$ cat config.mk
export PLATFORM = ihp-sg13g2
export DESIGN_NAME = disp_mux_ctrl_flat
export DESIGN_NICKNAME = d
export VERILOG_FILES = /design/src/rtl/disp_mux_if.sv /design/src/rtl/disp_mux_ctrl.sv /design/src/flat_wrapper.sv
export SDC_FILE = /design/constraint.sdc
export NUM_CORES = 1
export LEC_CHECK = 0
export BUFFER_PORTS_ARGS = -buffer_cell sg13g2_buf_4
export CORE_ASPECT_RATIO = 0.7
export CORE_MARGIN = 20
export CORE_UTILIZATION = 61
export CTS_CLUSTER_SIZE = 4
export DETAILED_ROUTE_END_ITERATION = 16
export GPL_ROUTABILITY_DRIVEN = 1
export MAX_ROUTING_LAYER = Metal4
export PLACE_DENSITY_LB_ADDON = 0.08
export SKIP_LAST_GASP = 1
export SLEW_MARGIN = 20
export SYNTH_ARGS = -nofsm -noshare
export SYNTH_HDL_FRONTEND = slang
export SYNTH_SLANG_ARGS = --single-unit
export TNS_END_PERCENT = 100
$ cat constraint.sdc
create_clock -name clk -period 3.25 [get_ports clk]
set_clock_uncertainty 0.05 [all_clocks]
set_input_delay 0.65 -clock clk [delete_from_list [all_inputs] [get_ports clk]]
set_output_delay 0.65 -clock clk [all_outputs]
set_load 0.01 [all_outputs]
$ cat src/rtl/disp_mux_if.sv
// Bundle of display-multiplexer data, control and drive signals shared between
// the nibble source (master) and the scheduler (slave).
interface disp_mux_if #(
    parameter int NDIG = 2
);
    logic [4*NDIG-1:0] digits_in;
    logic              load;
    logic [NDIG-1:0]   dig_en;
    logic [3:0]        nibble;
    logic [NDIG-1:0]   an_n;
    logic              frame_start;
    logic              pending;

    modport master (
        output digits_in, load, dig_en,
        input  nibble, an_n, frame_start, pending
    );

    modport slave (
        input  digits_in, load, dig_en,
        output nibble, an_n, frame_start, pending
    );
endinterface

$ cat src/rtl/disp_mux_ctrl.sv
// Seven-segment time-multiplex scheduler: blank/on slot sequencing per digit,
// with double-buffered digit values committed only at frame boundaries.
module disp_mux_ctrl #(
    parameter int NDIG         = 2,
    parameter int ON_CYCLES    = 100000,
    parameter int BLANK_CYCLES = 1000
) (
    input  logic       clk,
    input  logic       reset,
    disp_mux_if.slave  bus
);
    localparam int MAXC = (ON_CYCLES > BLANK_CYCLES) ? ON_CYCLES : BLANK_CYCLES;
    localparam int CW   = (MAXC > 1) ? $clog2(MAXC) : 1;
    localparam int IW   = $clog2(NDIG);
    localparam int DW   = 4 * NDIG;

    localparam logic [CW-1:0] BLANK_LAST = CW'(BLANK_CYCLES - 1);
    localparam logic [CW-1:0] ON_LAST    = CW'(ON_CYCLES - 1);
    localparam logic [CW-1:0] CNT_ONE    = CW'(1);
    localparam logic [IW-1:0] IDX_LAST   = IW'(NDIG - 1);
    localparam logic [IW-1:0] IDX_ONE    = IW'(1);

    typedef enum logic {
        BLANK = 1'b0,
        ON    = 1'b1
    } phase_t;

    phase_t          state_r;
    logic [CW-1:0]   cnt_r;
    logic [IW-1:0]   idx_r;
    logic [DW-1:0]   active_r;
    logic [DW-1:0]   pend_buf_r;
    logic            pending_r;
    logic [NDIG-1:0] an_n_r;
    logic [3:0]      nibble_r;
    logic            frame_start_r;

    logic            blank_done_s;
    logic            on_done_s;
    logic            commit_s;
    logic            on_next_s;
    logic [IW-1:0]   idx_next_s;
    logic [DW-1:0]   active_next_s;
    logic [NDIG-1:0] an_next_s;
    logic [3:0]      nibble_next_s;

    // Next-slot decode: phase ends, commit edge, and the values the registered outputs take next.
    always_comb begin
        blank_done_s  = (state_r == BLANK) && (cnt_r == BLANK_LAST);
        on_done_s     = (state_r == ON) && (cnt_r == ON_LAST);
        commit_s      = on_done_s && (idx_r == IDX_LAST);
        on_next_s     = (state_r == ON) ? !on_done_s : blank_done_s;
        an_next_s     = '1;
        nibble_next_s = 4'h0;

        if (on_done_s) begin
            idx_next_s = (idx_r == IDX_LAST) ? '0 : (idx_r + IDX_ONE);
        end else begin
            idx_next_s = idx_r;
        end

        // A load on the commit edge bypasses the pending buffer entirely.
        if (commit_s && bus.load) begin
            active_next_s = bus.digits_in;
        end else if (commit_s && pending_r) begin
            active_next_s = pend_buf_r;
        end else begin
            active_next_s = active_r;
        end

        for (int i = 0; i < NDIG; i++) begin
            if (idx_next_s == IW'(i)) begin
                nibble_next_s = active_next_s[4*i +: 4];
                an_next_s[i]  = !(on_next_s && bus.dig_en[i]);
            end else begin
                an_next_s[i]  = 1'b1;
            end
        end
    end

    // Phase FSM, slot index, digit buffers and registered display outputs.
    always_ff @(posedge clk or negedge reset) begin
        if (!reset) begin
            state_r       <= BLANK;
            cnt_r         <= '0;
            idx_r         <= '0;
            active_r      <= '0;
            pend_buf_r    <= '0;
            pending_r     <= 1'b0;
            an_n_r        <= '1;
            nibble_r      <= 4'h0;
            frame_start_r <= 1'b0;
        end else begin
            case (state_r)
                BLANK: begin
                    if (blank_done_s) begin
                        state_r <= ON;
                        cnt_r   <= '0;
                    end else begin
                        cnt_r   <= cnt_r + CNT_ONE;
                    end
                end
                ON: begin
                    if (on_done_s) begin
                        state_r <= BLANK;
                        cnt_r   <= '0;
                        idx_r   <= idx_next_s;
                    end else begin
                        cnt_r   <= cnt_r + CNT_ONE;
                    end
                end
                default: begin
                    state_r <= BLANK;
                    cnt_r   <= '0;
                end
            endcase

            if (commit_s) begin
                active_r   <= active_next_s;
                pending_r  <= 1'b0;
            end else if (bus.load) begin
                pend_buf_r <= bus.digits_in;
                pending_r  <= 1'b1;
            end else begin
                pending_r  <= pending_r;
            end

            if (on_done_s) begin
                nibble_r <= nibble_next_s;
            end else begin
                nibble_r <= nibble_r;
            end

            an_n_r        <= an_next_s;
            frame_start_r <= commit_s;
        end
    end

    assign bus.an_n        = an_n_r;
    assign bus.nibble      = nibble_r;
    assign bus.pending     = pending_r;
    assign bus.frame_start = frame_start_r;
endmodule

$ cat src/flat_wrapper.sv
// flat-port wrapper written by rule: the top's interface ports become plain ports
module disp_mux_ctrl_flat 
#(
    parameter int NDIG         = 2,
    parameter int ON_CYCLES    = 100000,
    parameter int BLANK_CYCLES = 1000
)
  (clk, reset, bus_digits_in, bus_load, bus_dig_en, bus_nibble, bus_an_n, bus_frame_start, bus_pending);
  disp_mux_if #(.NDIG(NDIG)) bus_i ();
  input  logic clk;
  input  logic reset;
  input wire logic [$bits(bus_i.digits_in)-1:0] bus_digits_in;
  input wire logic [$bits(bus_i.load)-1:0] bus_load;
  input wire logic [$bits(bus_i.dig_en)-1:0] bus_dig_en;
  output wire logic [$bits(bus_i.nibble)-1:0] bus_nibble;
  output wire logic [$bits(bus_i.an_n)-1:0] bus_an_n;
  output wire logic [$bits(bus_i.frame_start)-1:0] bus_frame_start;
  output wire logic [$bits(bus_i.pending)-1:0] bus_pending;
  assign bus_i.digits_in = bus_digits_in;
  assign bus_i.load = bus_load;
  assign bus_i.dig_en = bus_dig_en;
  assign bus_nibble = bus_i.nibble;
  assign bus_an_n = bus_i.an_n;
  assign bus_frame_start = bus_i.frame_start;
  assign bus_pending = bus_i.pending;
  disp_mux_ctrl #(.NDIG(NDIG), .ON_CYCLES(ON_CYCLES), .BLANK_CYCLES(BLANK_CYCLES)) u_core (.clk(clk), .reset(reset), .bus(bus_i));
endmodule
==> impl_metrics.toml, run 1 <==
[placement]
hpwl_um = 5130
gp_congestion = 0.587
dpl_cell_area_um2 = 4170
portBuffers = 20

[cts]
insertion_delay_ns = 0.23
cts_tree = "done"
holdBufCountCts = 0
cts_sinks = 43
cts_setup_buffers = 0
h-tree-depth = 3
clk_path_buf_depth = 2
cts_root_buffer = "buf_4"
cts_resized = 0
cts-buffers-inserted = 9
clk_pin_slew_ns = 0.05

[floorplan]
die_h_um = 107
start_util = 0.677
die_area_um2 = 14500
n_tap_cell = 0
design.core.area_um2 = 5750
die_w_um = 135
io_pins = 21
rows = 16

[setup_path]
max_stage_delay_ns = 0.44
cpMaxStageDelayCell = "o21ai_1"
required_ns = 3.30
worst-endpoint-arrival_ns = 1.78
end_kind = "register"
path_cells = "nand4_1 -> or4_1 -> o21ai_1 -> mux2_1"
cp_max_fo = 8
critical_path_class = "register to register"
start_kind = "register"
startpoint = "u_core.cnt_r[0]$_DFF_PN0_"
worstReg2RegStart = "u_core.cnt_r[0]$_DFF_PN0_"

[layout]
nets = 247
n_antenna_cell = 0
syn_to_final_growth_pct = 11.1
final_layout_size_suffix_gt1_frac = 0.127
final_area_um2 = 4330

[synthesis]
synth_top_area_cell = "dfrbpq_1"
synth_top_area_frac = 0.541
yosysWarnings = 1
ys_types = 25
ys_top_cells_by_count = "dfrbpq_1 (43), mux2_1 (26), nand4_1 (21), nand2_1 (15), inv_1 (11)"
synth_fp_nets = 215
synth_area_leaders = "dfrbpq_1 (54%), mux2_1 (12%), nand4_1 (5.9%)"
syn_inst = 202
netlist_area_um2 = 3890
ys_seq_area_frac = 0.541
synth.most_common_cell = "dfrbpq_1"
synth-seq-cells = 43
synth_ff_type = "dfrbpq_1"
avgSynthCellArea_um2 = 19.3

[worst_hold_path]
hp-class = "register to register"
worstHoldStart = "u_core.cnt_r[13]$_DFF_PN0_"

[power_and_ir_drop]
power.switching_mw = 0.141
p_int_mw = 0.831
power_mw = 0.972
comb_power_share = 0.038
p_clk_frac = 0.232
leakage_nw = 118
powerDensity_nw_per_um2 = 225
seqPwrFrac = 0.730
ir_drop_mv = 2.15
p_sw_frac = 0.145

[grt]
antenna_found_initial = 0
grt_pass1_vias = 1660
grt_start_max_net_pins = 9
grt_use_total = 0.0946
grt_pass1_wl_um = 10800
grt.overflow.total = 0

[route]
postRouteAntennaNets = 0
routed-via-count = 1626
drt_iter0_drc = 101
drcViolationCount = 0
wirelength_um = 6560
via_per_inst = 6.86
wl_per_cell_um = 27.7
first_pass_iters = 4

[run]
maxCapViolations = 0

[sta]
setup-tns-final_ns = 0
setup_viol = 0
drv_fanout = 0
slew_viol_final = 0
period_minus_slack_ns = 1.73
worstMarginPinSlew_ns = 0.533
finalCritPeriodShare = 0.532
hold_viol = 0
slew_headroom = 0.787
rsz0062_at_grt = "false"
max_freq_mhz = 579

[status]
outcome = "completed"
==> power by group through the flow <==
stage	Combinational (mW)	Sequential, mW	Clock [mW]
final	0.0369	0.710	0.225
after global placement	0.0352	0.717	0
after global routing	0.0405	0.709	0.248
after detailed placement	0.0367	0.718	0
after CTS	0.0368	0.709	0.228
after floorplan	0.0174	0.716	0
==> logic make-up after synthesis <==
kind of cell              share of synthesized area
AOI/OAI and AO/OA                            0.0321
xor gates and xnor gates                     0.0559
buffers and inverters                        0.0415
DFF                                           0.541
muxes                                         0.121
and+or+nand+nor                               0.208
==> path summary, 6_finish.rpt <==
kind | endpoint | slack, ns | depth (start not counted)
max | u_core.pend_buf_r[4]$_DFFE_PN0P_ | 1.52 | 4
min | u_core.cnt_r[13]$_DFF_PN0_ | 0.25 | 1
max reg2reg | u_core.pend_buf_r[4]$_DFFE_PN0P_ | 1.52 | 4
min reg2reg | u_core.cnt_r[13]$_DFF_PN0_ | 0.25 | 1
max in group asynchronous | u_core.bus.nibble[2]$_DFFE_PN0P_ | 2.00 | 3
min in group asynchronous | u_core.cnt_r[3]$_DFF_PN0_ | 0.58 | 1
==> worst max-delay path: cells and delay by family, from the launching register on <==
kind	cells	cell delay, ns
and+or+nand+nor	2	0.61
DFF	1	0.24
AOI/OAI and AO/OA	1	0.44
muxes	1	0.27
==> cell usage in the layout, fill, tap and decap left out <==
cell | netlist | final
nand2_1 | 15 | 15
dfrbpq_1 | 43 | 43
xor2_1 | 5 | 5
buf_1 | 5 | 12
nand3_1 | 9 | 9
nand2b_1 | 3 | 3
and4_1 | 1 | 1
mux2_1 | 26 | 26
a21oi_1 | 2 | 2
a22oi_1 | 1 | 1
nor2_1 | 8 | 8
inv_1 | 11 | 16
o21ai_1 | 9 | 9
nor2b_1 | 1 | 1
nor4_1 | 7 | 7
xnor2_1 | 10 | 10
nand3b_1 | 1 | 1
nor4_2 | 1 | 1
nand4_1 | 21 | 21
and2_1 | 6 | 6
or4_1 | 5 | 5
a221oi_1 | 1 | 1
buf_4 | 2 | 29
nor3_1 | 5 | 5
==> flip-flops by register name (all words and copies together), names as in the netlist <==
signal                  count
u_core.state_r              1
u_core.bus.pending          1
u_core.active_r             8
u_core.bus.an_n             2
u_core.cnt_r               17
u_core.pend_buf_r           8
u_core.bus.frame_start      1
u_core.bus.nibble           4
u_core.idx_r                1
==> layout make-up <==
class | instances | area (um2)
sequential | 43 | 2110
multi-input combinational | 137 | 1630
fill | 222 | 1420
timing repair buffer | 32 | 377
clock buffer | 9 | 131
inverter | 11 | 59.9
clock inverter | 5 | 27.2
==> stage by stage <==
stage                      util  setup WS (ns)  hold slack [ns]  instances
after detailed placement  0.725           1.52            0.235        223
after CTS                 0.753           1.50            0.250        237
after floorplan               -           1.79            0.218        202
after global placement    0.725           1.59            0.231        223
after global routing      0.753           1.36            0.260        237
final                     0.753           1.52            0.251        237
==> per-layer routing <==
metal / wire length, um / global-route usage
Metal2: 3020 / 0.160
Metal3: 3290 / 0.116
Metal5: 0 / -
Metal4: 241 / 0
(Power assumes the default switching activity.)
==> inputs of run 2 (changes only) <==
CORE_UTILIZATION = 58   (was 61)
clock period = 1.8 ns   (was 3.25 ns; I/O delays follow)
==> run 2 against run 1 <==
- first-iteration DRC count decreased by 29%
- worst hold slack got worse by 0.012 ns
- final area is 0.59% higher
- utilization down 5.8 points
- non-clock buffer count is 3 higher
- wire length decreased by 3.7%
- critical path type unchanged
- largest cell class unchanged
==> impl_metrics.toml, run 2 (synthesis gave the netlist of run 1 again) <==
[status]
outcome = "completed"

[layout]
reg_top3 = "u_core.cnt_r (17), u_core.active_r (8), u_core.pend_buf_r (8)"
final_common_cell = "dfrbpq_1"
top_register = "u_core.cnt_r"
n_antenna_cell = 0
final_area_um2 = 4350
largest_reg_flops = 17
final_cell_mix = "dfrbpq_1 (43), buf_4 (29), mux2_1 (26)"
nets = 250
syn_to_final_growth_pct = 11.8
final_layout_size_suffix_gt1_frac = 0.133

[sta]
slew_viol_final = 0
setup_viol = 0
hold_viol = 0
drv_fanout = 0
worstMarginPinSlew_ns = 0.458
setup-tns-final_ns = 0
finalCritPeriodShare = 0.874
max_freq_mhz = 636
rsz0062_at_grt = "false"
slew_headroom = 0.817
period_minus_slack_ns = 1.57

[setup_path]
cpMaxStageDelayCell = "nor4_1"
required_ns = 1.86
end_kind = "register"
path_cells = "nand4_1 -> nor4_1 -> nand3_1 -> mux2_1"
worst-endpoint-arrival_ns = 1.63
max_stage_delay_ns = 0.48
r2r_cells = 4
critical_path_class = "register to register"
cp_max_fo = 7
start_kind = "register"

[floorplan]
die_w_um = 138
die_area_um2 = 15000
io_pins = 21
start_util = 0.622
n_tap_cell = 0
design.core.area_um2 = 6260
rows = 17
die_h_um = 109

[power_and_ir_drop]
powerDensity_nw_per_um2 = 403
p_sw_frac = 0.145
p_clk_frac = 0.233
p_int_mw = 1.50
seqPwrFrac = 0.730
power.switching_mw = 0.254
comb_power_share = 0.038
ir_drop_mv = 3.43
power_mw = 1.75
leakage_nw = 145

[route]
postRouteAntennaNets = 0
wl_metal3_um = 3260
routed-via-count = 1658
wl_per_cell_um = 26.3
drcViolationCount = 0
wl_metal4_um = 120
wirelength_um = 6310
via_per_inst = 6.91
drt_iter0_drc = 72
route.layer.metal2.wl_um = 2930
first_pass_iters = 4

[grt]
grt_start_max_net_pins = 9
grt_pass1_vias = 1736
grt_use_total = 0.0844
grt.overflow.total = 0
antenna_found_initial = 0
grt_pass1_wl_um = 10500

[cts]
h-tree-depth = 3
cts_tree = "done"
holdBufCountCts = 0
cts_sinks = 43
cts_resized = 0
insertion_delay_ns = 0.23
cts_root_buffer = "buf_4"
clk_pin_slew_ns = 0.04
cts-buffers-inserted = 9
cts_setup_buffers = 0
clk_path_buf_depth = 2

[placement]
hpwl_um = 4940
gp_congestion = 0.654
portBuffers = 20
dpl_cell_area_um2 = 4190

[worst_hold_path]
min_delay_path_depth = 3
hp-class = "input port to register"

[run]
maxCapViolations = 0
run 2: cell types whose count changed in the layout (fill, tap and decap cells not counted), sizes merged:
cell  change
buf       +3
run 2: power by group through the flow:
stage / Combinational (mW) / Sequential (mW) / Clock (mW)
final: 0.0665 / 1.28 / 0.408
after global placement: 0.0647 / 1.30 / 0
after global routing: 0.0742 / 1.28 / 0.442
after floorplan: 0.0314 / 1.29 / 0
after detailed placement: 0.0669 / 1.30 / 0
after CTS: 0.0672 / 1.28 / 0.411
run 2: layout make-up:
| class | instances | area, um2 |
|---|---|---|
| Clock inverter | 5 | 27.2 |
| Sequential cell | 43 | 2110 |
| Fill cell | 284 | 1910 |
| Clock buffer | 9 | 131 |
| Timing Repair Buffer | 35 | 403 |
| Multi-Input combinational cell | 137 | 1630 |
| Inverter | 11 | 59.9 |
run 2: through the flow:
stage	hold WS [ns]	worst slack (ns)	instances	utilization
5_1_grt	0.230	0.0705	240	0.695
3_5_place_dp	0.241	0.225	226	0.670
3_3_place_gp	0.231	0.295	226	0.670
4_1_cts	0.233	0.207	240	0.695
6_report	0.238	0.226	240	0.695
2_1_floorplan	0.218	0.497	202	-
run 2: final timing paths:
check / startpoint / endpoint / slack, ns
worst min register to register: u_core.cnt_r[14]$_DFF_PN0_ / u_core.cnt_r[14]$_DFF_PN0_ / 0.25
worst min-delay path: bus_dig_en[0] / u_core.bus.an_n[0]$_DFF_PN1_ / 0.24
worst max-delay path: u_core.cnt_r[0]$_DFF_PN0_ / u_core.cnt_r[16]$_DFF_PN0_ / 0.23
max in group asynchronous: reset / u_core.bus.frame_start$_DFF_PN0_ / 0.96
min in group asynchronous: reset / u_core.cnt_r[0]$_DFF_PN0_ / 0.29
worst max register to register: u_core.cnt_r[0]$_DFF_PN0_ / u_core.cnt_r[16]$_DFF_PN0_ / 0.23
run 2: routing by layer:
| metal | vias up | track usage | share of wire |
|---|---|---|---|
| Metal2 | 798 | 0.132 | 0.46 |
| Metal3 | 32 | 0.112 | 0.52 |
| Metal5 | - | - | 0 |
| Metal1 | 828 | - | - |
| Metal4 | 0 | 0 | 0.019 |
run 2: critical path, delay by kind of cell (launching register included):
family	cells	cell delay (ns)
DFF	1	0.24
muxes	1	0.17
and+or+nand+nor	3	1.00
==> inputs of run 3 (changes only) <==
CELL_PAD_IN_SITES_DETAIL_PLACEMENT = 0   (was default)
CELL_PAD_IN_SITES_GLOBAL_PLACEMENT = 1   (was default)
CORE_UTILIZATION = 48   (was 58)
==> run 3 against run 2 <==
- non-clock buffer count is 4 higher
- critical path type unchanged
- sequential power barely moved
- worst setup slack got worse by 0.019 ns
- combinational power is 3.5% higher
- die area up 14%
- wire length up 11%
- global-route usage shrank 0.25 points
- fmax fell by 1.2%
- worst hold slack worse by 0.0029 ns
- power fell by 0.10%
- utilization fell by 13 points
- sequential share of layout area is 0.32 points lower
- largest power group unchanged
==> impl_metrics.toml, run 3 (synthesis gave the netlist of run 1 again) <==
[setup_path]
r2r_cells = 5
start_kind = "register"
cpMaxStageDelayCell = "nor4_1"
worst-endpoint-arrival_ns = 1.65
required_ns = 1.86
critical_path_class = "register to register"
max_stage_delay_ns = 0.42
path_cells = "nand4_1 -> buf_1 -> nor4_1 -> nand3_1 -> mux2_1"
r2r_end = "u_core.cnt_r[16]$_DFF_PN0_"
cp_max_fo = 6
r2r_slack_ns = 0.21
end_kind = "register"
cp-endpoint = "u_core.cnt_r[16]$_DFF_PN0_"
worstReg2RegStart = "u_core.cnt_r[0]$_DFF_PN0_"
startpoint = "u_core.cnt_r[0]$_DFF_PN0_"

[sta]
slew_headroom = 0.816
worstMarginPinSlew_ns = 0.460
drv_fanout = 0
rsz0062_at_grt = "false"
finalCritPeriodShare = 0.885
max_freq_mhz = 628
hold_viol = 0
slew_viol_final = 0
setup-tns-final_ns = 0
period_minus_slack_ns = 1.59
setup_viol = 0

[floorplan]
die_h_um = 115
rows = 19
n_tap_cell = 0
io_pins = 21
die_area_um2 = 17000
start_util = 0.506
design.core.area_um2 = 7690
die_w_um = 148

[route]
drt_iter0_drc = 51
first_pass_iters = 4
wl_per_cell_um = 28.7
via_per_inst = 6.66
routed-via-count = 1626
wirelength_um = 7000
postRouteAntennaNets = 0
drcViolationCount = 0

[layout]
largest_reg_flops = 17
final_layout_size_suffix_gt1_frac = 0.131
syn_to_final_growth_pct = 12.5
reg_top3 = "u_core.cnt_r (17), u_core.active_r (8), u_core.pend_buf_r (8)"
n_antenna_cell = 0
final_cell_mix = "dfrbpq_1 (43), buf_4 (29), mux2_1 (26)"
top_register = "u_core.cnt_r"
final_common_cell = "dfrbpq_1"
nets = 254
final_area_um2 = 4380

[placement]
portBuffers = 20
gp_congestion = 0.603
hpwl_um = 5430
dpl_cell_area_um2 = 4220

[cts]
cts-buffers-inserted = 9
clk_pin_slew_ns = 0.04
cts_setup_buffers = 0
cts_resized = 0
cts_root_buffer = "buf_4"
insertion_delay_ns = 0.23
holdBufCountCts = 0
h-tree-depth = 3
clk_path_buf_depth = 2
cts_sinks = 43
cts_tree = "done"

[power_and_ir_drop]
power_mw = 1.75
ir_drop_mv = 3.86
leakage_nw = 230
powerDensity_nw_per_um2 = 400

[run]
maxCapViolations = 0

[grt]
grt_start_max_net_pins = 9
grt.overflow.total = 0
grt_use_total = 0.0819
grt_pass1_vias = 1712
grt_pass1_wl_um = 11200
antenna_found_initial = 0

[worst_hold_path]
hp-class = "input port to register"
min_delay_path_depth = 3

[status]
outcome = "completed"
## run 3: changes by cell type in the layout (fill, tap and decap cells not counted)
cell   change
buf_1      +4
## run 3: worst min path at each step
stage,start,end,slack (ns)
after global routing,bus_dig_en[1],u_core.bus.an_n[1]$_DFF_PN1_,0.21
after floorplan,u_core.cnt_r[14]$_DFF_PN0_,u_core.cnt_r[14]$_DFF_PN0_,0.22
final,bus_dig_en[1],u_core.bus.an_n[1]$_DFF_PN1_,0.24
after global placement,u_core.cnt_r[12]$_DFF_PN0_,u_core.cnt_r[12]$_DFF_PN0_,0.23
after CTS,bus_dig_en[1],u_core.bus.an_n[1]$_DFF_PN1_,0.23
after detailed placement,u_core.active_r[6]$_DFFE_PN0P_,u_core.active_r[6]$_DFFE_PN0P_,0.24
## run 3: layer usage
layer	global-route usage	up-vias	routed length [um]
Metal2	0.139	751	3390
Metal1	-	842	-
Metal4	0	0	196
Metal3	0.101	33	3410
Metal5	-	-	0
## run 3: metrics by stage
step	worst slack (ns)	utilization	instances	hold WS, ns
after floorplan	0.497	-	202	0.218
final	0.207	0.570	244	0.235
after global placement	0.323	0.549	230	0.233
after CTS	0.221	0.570	244	0.226
after detailed placement	0.235	0.549	230	0.244
after global routing	0.103	0.570	244	0.209
## run 3: power breakdown
group	switching [mW]	internal (mW)
registers	0.00755	1.27
clock network	0.212	0.192
logic	0.0316	0.0371
total	0.251	1.50
## run 3: cell type report
class	count	area (um2)
clock inverter	5	27.2
fill	403	3310
inverter	11	59.9
multi-input combinational	137	1630
sequential	43	2110
clock buffer	9	131
timing repair buffer	39	432
## run 3: worst max-delay path, delay by kind of cell (launching register included)
kind / cells / cell delay (ns)
flops: 1 / 0.25
simple gates: 3 / 0.87
mux: 1 / 0.16
buf+inv: 1 / 0.16
